**config.mk**
```make
export PLATFORM = asap7
export DESIGN_NAME = neo_frame_loader
export DESIGN_NICKNAME = d
export VERILOG_FILES = /design/src/rtl/neo_frame_loader.sv
export SDC_FILE = /design/constraint.sdc
export NUM_CORES = 1
export LEC_CHECK = 0
export BUFFER_PORTS_ARGS = -buffer_cell BUFx2_ASAP7_75t_R
export CAP_MARGIN = 30
export CORE_ASPECT_RATIO = 0.7
export CORE_MARGIN = 1
export CORE_UTILIZATION = 60
export CORNER = BC
export DETAILED_ROUTE_END_ITERATION = 6
export GPL_TIMING_DRIVEN = 0
export PLACE_DENSITY = 0.82
export SKIP_LAST_GASP = 1
export SYNTH_ARGS = -nofsm -noshare
export SYNTH_HDL_FRONTEND = slang
export SYNTH_SLANG_ARGS = --single-unit
```
**constraint.sdc**
```tcl
# times in ps, capacitances in fF
create_clock -name clock -period 230 [get_ports clock]
set_input_delay 46 -clock clock [delete_from_list [all_inputs] [get_ports clock]]
set_output_delay 46 -clock clock [all_outputs]
set_load 0.5 [all_outputs]
```
**src/rtl/neo_frame_loader.sv**
```systemverilog
// Pixel-write FIFO that feeds the NeoPixel strand controller one colour byte at a time.
// Frame commits become send_it pulses once every write accepted before the commit has been loaded.
module neo_frame_loader #(
    parameter int NUM_PIXELS = 5,
    parameter int FIFO_DEPTH = 4
) (
    input  logic        clock,
    input  logic        reset,
    input  logic [23:0] pix_data,
    input  logic [2:0]  pix_index,
    input  logic        pix_valid,
    output logic        pix_ready,
    input  logic        frame_commit,
    input  logic        ready_to_load,
    input  logic        ready_to_send,
    output logic [7:0]  color_level,
    output logic [1:0]  color_index,
    output logic [2:0]  pixel_index,
    output logic        load_color,
    output logic        send_it,
    output logic        busy,
    output logic        index_error,
    output logic [15:0] frames_sent
);

    localparam int AW = $clog2(FIFO_DEPTH);

    typedef enum logic [1:0] {IDLE, LOAD_G, LOAD_R, LOAD_B} state_t;

    state_t      r_state, w_next;
    logic [26:0] r_mem [FIFO_DEPTH];
    logic [AW:0] r_wptr, r_rptr;
    logic        r_rtl_q;
    logic [2:0]  r_hold_idx;
    logic [23:0] r_hold_grb;
    logic        r_commit_pending;

    logic        w_empty, w_full, w_push, w_pop, w_load_ok, w_head_bad;
    logic [26:0] w_head;

    assign w_empty    = (r_wptr == r_rptr);
    assign w_full     = (r_wptr[AW] != r_rptr[AW]) && (r_wptr[AW-1:0] == r_rptr[AW-1:0]);
    assign pix_ready  = ~w_full;
    assign w_push     = pix_valid & pix_ready;
    assign w_head     = r_mem[r_rptr[AW-1:0]];
    assign w_head_bad = {29'd0, w_head[26:24]} >= 32'(NUM_PIXELS);
    // The controller raises ready_to_load for a single cycle at end-of-packet and ignores
    // loads there; two consecutive high cycles are required before a load is trusted.
    assign w_load_ok  = ready_to_load & r_rtl_q;
    assign w_pop      = (r_state == IDLE) & ~w_empty & w_load_ok;
    assign busy       = ~w_empty | (r_state != IDLE) | r_commit_pending;

    always_ff @(posedge clock) begin
        if (w_push) r_mem[r_wptr[AW-1:0]] <= {pix_index, pix_data};
    end

    always_ff @(posedge clock or posedge reset) begin
        if (reset) begin
            r_state          <= IDLE;
            r_wptr           <= '0;
            r_rptr           <= '0;
            r_rtl_q          <= 1'b0;
            r_hold_idx       <= '0;
            r_hold_grb       <= '0;
            r_commit_pending <= 1'b0;
            index_error      <= 1'b0;
            frames_sent      <= '0;
        end else begin
            r_state <= w_next;
            r_rtl_q <= ready_to_load;
            if (w_push) r_wptr <= r_wptr + 1'b1;
            if (w_pop) begin
                r_rptr     <= r_rptr + 1'b1;
                r_hold_idx <= w_head[26:24];
                r_hold_grb <= w_head[23:0];
                if (w_head_bad) index_error <= 1'b1;
            end
            // A commit landing in the same cycle as a send starts the next frame's pending.
            if (frame_commit)  r_commit_pending <= 1'b1;
            else if (send_it)  r_commit_pending <= 1'b0;
            if (send_it) frames_sent <= frames_sent + 16'd1;
        end
    end

    always_comb begin
        w_next      = r_state;
        load_color  = 1'b0;
        send_it     = 1'b0;
        color_level = '0;
        color_index = '0;
        pixel_index = '0;
        case (r_state)
            IDLE: begin
                // Pop wins over send, so a send only happens once the FIFO has drained.
                if (w_pop) begin
                    if (!w_head_bad) w_next = LOAD_G;
                end else if (w_empty && r_commit_pending && ready_to_send) begin
                    send_it = 1'b1;
                end
            end
            LOAD_G: begin
                color_index = 2'b10;
                pixel_index = r_hold_idx;
                color_level = r_hold_grb[23:16];
                load_color  = w_load_ok;
                if (w_load_ok) w_next = LOAD_R;
            end
            LOAD_R: begin
                color_index = 2'b00;
                pixel_index = r_hold_idx;
                color_level = r_hold_grb[15:8];
                load_color  = w_load_ok;
                if (w_load_ok) w_next = LOAD_B;
            end
            LOAD_B: begin
                color_index = 2'b01;
                pixel_index = r_hold_idx;
                color_level = r_hold_grb[7:0];
                load_color  = w_load_ok;
                if (w_load_ok) w_next = IDLE;
            end
            default: w_next = IDLE;
        endcase
    end

endmodule

```
==> results of run 1 <==
[registers in the layout, summed over array words and instances, names as in the netlist]
name / cells
r_commit_pending: 1
r_hold_idx: 3
r_wptr: 3
index_error: 1
r_mem: 108
r_hold_grb: 24
r_rtl_q: 1
r_rptr: 3
frames_sent: 16
r_state: 2
[worst paths after layout]
path	start	endpoint
worst max-delay path	r_wptr[2]	send_it
min in group asynchronous	reset	frames_sent[14]
max in group asynchronous	reset	r_wptr[0]
worst min-delay path	pix_data[1]	r_mem[0][1]
worst min register to register	r_hold_grb[13]	r_hold_grb[13]
worst max register to register	r_wptr[2]	r_hold_grb[22]
[through the flow]
step	std cells	area (sq um)
final	1039	128.1
after global routing	1039	128.1
after CTS	1016	126.1
after detailed placement	957	117.4
after global placement	955	116.8
after floorplan	807	109.6
[per-layer routing]
metal | global-route usage | up-vias | share of wire
M1 | - | 2832 | -
M3 | 0.2156 | 545 | 0.47
M7 | 0 | - | 0
M6 | 0 | 0 | 0
M2 | 0.2990 | 4113 | 0.38
M4 | 0.03498 | 51 | 0.14
M5 | 0.02433 | 0 | 0.018
[what timing repair did]
item / CTS / global route
setup buffers: 11 / 12
pin swaps: 10 / 11
endpoints found under the setup margin: 84 / 135
gates cloned: 1 / 1
hold endpoints to repair: 39 / 32
gates resized for setup: 42 / 13
hold buffers: 15 / 12
[placed cells by master (no fill, tap or decap), types with 39 or more instances in the layout]
cell type,count
AND2x2,57
TIEHIx1,54
OA21x2,80
DFFHQNx1,108
NOR2x1,39
BUFx2,114
DFFASRHQNx1,54
NAND2x1,85
AO21x1,90
BUFx3,46
[final cells by class]
cell class,instances,area [sq um],area share
multi-input combinational,508,50.88,0.3971
tap,82,2.391,0.01866
tie,54,2.362,0.01843
timing repair buffer,118,9.579,0.07475
inverter,34,1.604,0.01252
buffer,48,4.039,0.03152
timing repair inverter,1,0.1166,0.0009102
sequential,162,51.96,0.4055
clock buffer,25,4.709,0.03675
clock inverter,7,0.4957,0.003868
[power breakdown]
part / switching (mW) / internal [mW]
registers: 0.362 / 1.90
logic: 1.23 / 1.57
clock network: 0.401 / 0.579
total: 2.00 / 4.05
[kinds of logic after synthesis]
kind of cell	synth area share
and+or+nand+nor	0.2046
AOI/OAI and AO/OA	0.2290
DFF	0.4843
buffers and inverters	0.04987
xor gates and xnor gates	0.03180
other	0.0004077
==> impl_metrics.ini, run 1 <==
[route]
vias = 7541
m3WireLength_mm = 1.047
drc = 0
routedWlPerCell_microns = 2.145
wl_m4_microns = 301
drt_first_pass_iters = 3
ant_nets = 0
first_iter_violations = 117
drt-m2-wl_microns = 838
drt_wl_total_mm = 2.229
drt-vias-per-instance = 7.258

[run_status]
violations = negative setup slack
outcome = complete, but fails checks

[clock_tree]
cts_tree = done
worst_skew_pair.late_latency_ps = 63
path_clk_slew_ps = 13
cts_buffers = 17
htreeDepth = 4
cts_sinks = 162
ctsLongestPathBuffers = 2
ctsRootBufferMaster = BUFx4

[setup_path]
r2r_slack_ps = 4
cp-start-kind = flip-flop
critPathMaxStageDelay_ps = 51
critical_path.cell_chain = XOR2x2, OR3x2, OR2x2, INVx1, BUFx3
path_buf_inv = 2
r2r_cells = 8
cp.depth = 5
cpLargestDelayFamily = flip-flops
crit_path_end_kind = output pin
worstPathRequired_ps = 184
critPathKind = reg2out
arrival_ps = 203
cp_slowest_cell = DFFASRHQNx1
worst-path-max-fanout = 4

[hold_path]
hold_class = in2reg
whs_path_depth = 2

[die]
die_h_microns = 13.19
die-width_microns = 17.98
start_util = 0.6084
die_area_sq_um = 237.2
fp-row-count = 41
io_pins = 67
core_sq_um = 176.3

[finish]
drive_above_1_share = 0.4462
nets = 977
area_growth_pct = 19.43
fillerInstances = 811
final_util = 0.7267
diodes = 0

[synthesis]
synthTopCellsByCount = DFFHQNx1 (108), AO21x1 (90), NAND2x1 (87)
synth_top_area_share = 0.2935
synth_area_leaders = DFFHQNx1 (29%), DFFASRHQNx1 (19%), OA21x2 (7.6%), AO21x1 (7.3%), NAND2x1 (7.1%)
synth_warnings = 1
synth-async-reset-ratio = 0.3333
synth_most_common_cell = DFFHQNx1
synth.avg_cell_area_sq_um = 0.1423
syn_area_sq_um = 107.3
ys_ff_latch = 162
synth_cell_types = 28
yosysTopAreaCell = DFFHQNx1
syn_inst = 754
synth_ff_type = DFFHQNx1
ys_seq_area_frac = 0.4843

[timing]
setup_ws_ps = -18.84
setup_viol = 12
rsz0062_at_grt = yes
setup_tns_ps = -132.9
period_minus_slack_ps = 248.8
post-route-period-util = 1.082
timing.slew.headroom = 0.6760
fin_worst_skew_ps = 4.502
hold_viol_final = 0
fmax_ghz = 4.019
holdWs_ps = 2.887
worstMarginPinSlew_ps = 103.7
slew_violations = 0

[placed_design]
gp_congestion = 0.5754
dp_hpwl_mm = 1.582
pre_cts_ws_ps = -10.90
port_buffers = 66

[pwr]
peakVddDrop_uv = 22870
power_mw = 6.049
power_density_mw_per_mm2 = 47200
p_leak_nw = 78.89

[job]
cap_violations = 0

[global_route]
groute.usage.overall = 0.1162
grt_pass1_wl_mm = 3.520
grt_pass1_vias = 6839
gr-total-overflow = 0
grt_max_degree = 24
Power figures use the tool's default switching activity.
==> inputs of run 2 (changes only) <==
--- a/config.mk
+++ b/config.mk
@@ -8,3 +8,2 @@
 export BUFFER_PORTS_ARGS = -buffer_cell BUFx2_ASAP7_75t_R
-export CAP_MARGIN = 30
 export CORE_ASPECT_RATIO = 0.7
@@ -15,3 +14,3 @@
 export GPL_TIMING_DRIVEN = 0
-export PLACE_DENSITY = 0.82
+export PLACE_DENSITY = 0.93
 export SKIP_LAST_GASP = 1
--- a/constraint.sdc
+++ b/constraint.sdc
@@ -4,2 +4,2 @@
 set_output_delay 46 -clock clock [all_outputs]
-set_load 0.5 [all_outputs]
+set_load 10 [all_outputs]
==> run 2 against run 1 <==
Compared with the run above: the flow still finishes with violations (negative setup slack); global-route usage fell by 0.28 points; clock power up 4%; sequential share of layout area fell by 0.48 points; sequential cell count unchanged; clock skew rose by 0.73 ps; worst setup slack lost 9.6 ps; hold slack lost 0.42 ps; first-iteration DRC count increased by 91%; combinational power is 16% higher; largest power group unchanged; critical endpoint is now color_level[6].
==> impl_metrics.ini, run 2 (synthesis gave the netlist of run 1 again) <==
[run_status]
outcome = complete, but fails checks
violations = negative setup slack

[timing]
hold_viol_final = 0
setup_ws_ps = -28.43
timing.slew.headroom = 0.7353
period_minus_slack_ps = 258.4
setup_viol = 15
setup_tns_ps = -293.8
fin_worst_skew_ps = 5.236
rsz0062_at_grt = yes
slew_violations = 0
worstMarginPinSlew_ps = 84.69
holdWs_ps = 2.463
fmax_ghz = 3.870
post-route-period-util = 1.124

[pwr]
power_mw = 6.546
power_density_mw_per_mm2 = 50470
p_leak_nw = 80.92
peakVddDrop_uv = 31360

[setup_path]
worst-path-max-fanout = 8
cp-start-kind = flip-flop
arrival_ps = 212
critPathLaunch = r_state[0]
r2r_cells = 8
r2r_slack_ps = -0.9
critPathCapture = color_level[6]
timing.rr.start = r_wptr[2]
critPathKind = reg2out
crit_path_end_kind = output pin
reg2reg_to = r_hold_grb[23]
worstPathRequired_ps = 184

[job]
cap_violations = 0

[die]
die-width_microns = 17.98
die_area_sq_um = 237.2
die_h_microns = 13.19
start_util = 0.6084
core_sq_um = 176.3
io_pins = 67
fp-row-count = 41

[route]
first_iter_violations = 223
m3WireLength_mm = 1.053
wl_m4_microns = 313
drt_wl_total_mm = 2.221
drt-m2-wl_microns = 815
highest_layer = M5
drt-vias-per-instance = 7.117
drt_first_pass_iters = 4
vias = 7380
routedWlPerCell_microns = 2.142
ant_nets = 0
drc = 0

[clock_tree]
cts_sinks = 162
htreeDepth = 4
path_clk_slew_ps = 12
ctsRootBufferMaster = BUFx4
cts_tree = done
worst_skew_pair.late_latency_ps = 64
ctsLongestPathBuffers = 2
cts_buffers = 17

[finish]
fillerInstances = 792
nets = 975
multiInputGateArea_sq_um = 50.81
final_common_cell = DFFHQNx1
largest_reg_flops = 108
diodes = 0
final_cell_mix = DFFHQNx1 (108), BUFx2 (106), AO21x1 (90)
area_growth_pct = 20.87
drive_above_1_share = 0.4450
final_util = 0.7354
register_area_sq_um = 51.96

[placed_design]
gp_congestion = 0.5621
port_buffers = 66
dp_hpwl_mm = 1.552

[global_route]
grt_max_degree = 23
grt_pass1_vias = 6849
gr-total-overflow = 0
grt_pass1_wl_mm = 3.448
groute.usage.overall = 0.1134

[hold_path]
hold_class = in2reg
-- run 2: cell types whose count changed in the layout (fill, tap and decap cells not counted), moves of 2 or more --
cell,delta
BUFx6f,+17
BUFx3,-15
BUFx2,-8
BUFx4f,+6
BUFx5,-3
BUFx12f,+2
INVx3,+2
INVx5,+2
-- run 2: final cells by class --
type / count / area share
buffer: 48 / 0.03642
tie: 54 / 0.01821
multi-input combinational: 508 / 0.3918
timing repair buffer: 117 / 0.08049
clock inverter: 7 / 0.004160
tap: 82 / 0.01844
inverter: 34 / 0.01214
sequential: 162 / 0.4007
clock buffer: 25 / 0.03766
-- run 2: critical path, stage by stage (launching register included) --
cell and delay [ps]:
DFFASRHQNx1 44, BUFx6f 18, BUFx12f 15, AND2x4 15, AO21x1 17, OAI22x1 14, BUFx6f 19
-- run 2: how the worst min path moves through the flow --
stage / from / endpoint / slack, ps / cells after the start
finish: pix_data[4] / r_mem[0][4] / 2 / 2
global route: pix_data[2] / r_mem[3][2] / 0.1 / 2
CTS: pix_index[0] / r_mem[0][24] / 0.3 / 2
detailed placement: index_error / index_error / 38 / 1
global placement: index_error / index_error / 37 / 1
floorplan: index_error / index_error / 36 / 1
-- run 2: per-stage QoR --
stage	instance area, sq um	std cells	setup WS [ps]
after floorplan	109.6	807	10.28
after global placement	116.8	955	-8.559
after detailed placement	117.4	957	-10.44
after CTS	127.1	1015	-28.57
after global routing	129.7	1037	-34.50
final	129.7	1037	-28.43
-- run 2: timing repair --
action,4_1_cts,5_1_grt
endpoints found under the setup margin,103,111
gates cloned,1,0
gates resized for setup,73,27
hold buffers,12,15
pin swaps,12,12
setup buffers,13,10
hold endpoints to repair,23,48
-- run 2: power breakdown --
part / internal, mW / switching (mW) / total, mW
Sequential: 1.90 / 0.359 / 2.26
Combinational: 1.68 / 1.59 / 3.27
Clock: 0.604 / 0.413 / 1.02
Total: 4.19 / 2.36 / 6.55
-- run 2: per-layer routing --
metal / global-route usage / vias to the layer above
M7: 0 / -
M6: 0 / 0
M5: 0.02348 / 0
M4: 0.03960 / 39
M3: 0.2148 / 519
M2: 0.2812 / 3991
M1: - / 2831
==> inputs of run 3 (changes only) <==
Settings changed: SETUP_SLACK_MARGIN set to 5.0.
==> run 3 against run 2 <==
Compared with the run above: the run still ends with negative setup slack unresolved; core utilization increased by 0.88 points; clock skew is 0.24 ps higher; largest cell class unchanged; sequential cell count unchanged; clock power is essentially flat; critical path type unchanged; critical endpoint unchanged; register-to-register slack got worse by 7 ps.
==> impl_metrics.ini, run 3 (synthesis gave the netlist of run 1 again) <==
[setup_path]
cp-start-kind = flip-flop
arrival_ps = 210
crit_path_end_kind = output pin
worst-path-max-fanout = 8
worstPathRequired_ps = 184
critical_path.cell_chain = BUFx6f, BUFx12f, AND2x4, AO21x1, OAI22x1, BUFx6f
cp_common_cell = BUFx6f
critPathMaxStageDelay_ps = 43
critPathKind = reg2out
cp_slowest_cell = DFFASRHQNx1

[job]
cap_violations = 0

[clock_tree]
ctsRootBufferMaster = BUFx4
ctsLongestPathBuffers = 2
cts_sinks = 162
path_clk_slew_ps = 12
cts_buffers = 17
worst_skew_pair.late_latency_ps = 64
htreeDepth = 4
cts_tree = done

[pwr]
peakVddDrop_uv = 32060
p_leak_nw = 82.96
power_density_mw_per_mm2 = 50620

[global_route]
grt_max_degree = 23
grt_pass1_vias = 6899
groute.usage.overall = 0.1152
gr-total-overflow = 0
grt_pass1_wl_mm = 3.492

[finish]
drive_above_1_share = 0.4563
final_util = 0.7443
multiInputGateArea_sq_um = 51.39
register_area_sq_um = 51.96
area_growth_pct = 22.33
largest_reg_flops = 108
finalInstanceArea_sq_um = 131.2
final_cell_mix = DFFHQNx1 (108), BUFx2 (101), AO21x1 (90)
layoutNonFillerInstCount = 1044
diodes = 0
fillerInstances = 771
nets = 982
final_common_cell = DFFHQNx1

[timing]
post-route-period-util = 1.114
rsz0062_at_grt = yes
hold_viol_final = 0
period_minus_slack_ps = 256.3
setup_viol = 30
setup_tns_ps = -352.5
worstMarginPinSlew_ps = 85.32
slew_violations = 0
setup_ws_ps = -26.29
fin_worst_skew_ps = 5.472
timing.slew.headroom = 0.7334
fmax_ghz = 3.902

[die]
die-width_microns = 17.98
fp-row-count = 41
start_util = 0.6084
io_pins = 67
die_h_microns = 13.19
core_sq_um = 176.3
die_area_sq_um = 237.2

[hold_path]
hold_class = in2reg

[placed_design]
pre_cts_ws_ps = -10.44
dpl_cell_area_sq_um = 117.4
placed_cells = 957
gp_congestion = 0.5621
dp_hpwl_mm = 1.552
port_buffers = 66

[route]
drt_wl_total_mm = 2.273
first_iter_violations = 178
ant_nets = 0
drc = 0
vias = 7499
wl_m4_microns = 333
drt-vias-per-instance = 7.183
drt_first_pass_iters = 4
drt-m2-wl_microns = 814
routedWlPerCell_microns = 2.177
m3WireLength_mm = 1.079

[run_status]
violations = negative setup slack
outcome = complete, but fails checks
run 3: power breakdown:
| group | internal, mW | total (mW) | switching (mW) |
|---|---|---|---|
| combinational | 1.75 | 3.36 | 1.61 |
| sequential | 1.90 | 2.26 | 0.364 |
| clock | 0.604 | 1.02 | 0.415 |
| total | 4.25 | 6.64 | 2.39 |
run 3: area by class of cell:
cell class | count | share of cell area
tap | 82 | 0.01822
inverter | 34 | 0.01200
buffer | 48 | 0.03555
timing repair buffer | 123 | 0.08698
multi-input combinational | 508 | 0.3916
clock inverter | 7 | 0.004110
sequential | 162 | 0.3959
tie | 54 | 0.01800
timing repair inverter | 1 | 0.0004443
clock buffer | 25 | 0.03721
run 3: metal layers:
layer / track usage / vias up / share of wire
M7: 0 / - / 0
M6: 0 / 0 / 0
M5: 0.02569 / 2 / 0.020
M4: 0.04010 / 43 / 0.15
M3: 0.2194 / 561 / 0.47
M2: 0.2829 / 4048 / 0.36
M1: - / 2845 / -
run 3: path summary, 6_finish.rpt:
check / startpoint / slack (ps) / endpoint / cells past startpoint
min: pix_data[0] / 3 / r_mem[0][0] / 2
max in group asynchronous: reset / 138 / frames_sent[2] / 5
min in group asynchronous: reset / 12 / frames_sent[11] / 3
max: r_state[0] / -26 / color_level[6] / 6
min reg2reg: index_error / 38 / index_error / 1
max reg2reg: r_wptr[2] / -8 / r_hold_grb[15] / 9
run 3: repair_timing:
item | in CTS | in global routing
gates cloned | 1 | 2
pin swaps | 15 | 9
endpoints found under the setup margin | 133 | 106
hold buffers | 12 | 14
gates resized for setup | 106 | 20
setup buffers | 18 | 10
endpoints found under the hold margin | 23 | 46
run 3: worst max-delay path, delay by kind of cell, from the launching register on:
kind,cells,cell delay (ps)
simple gates,1,15
flops,1,43
compound gates,2,32
buf+inv,3,53
run 3: through the flow:
stage	hold WS, ps	power (mW)
5_1_grt	0.1744	6.819
4_1_cts	0.2645	6.533
2_1_floorplan	35.93	4.796
3_5_place_dp	37.64	5.193
6_report	2.650	6.644
3_3_place_gp	37.47	5.143
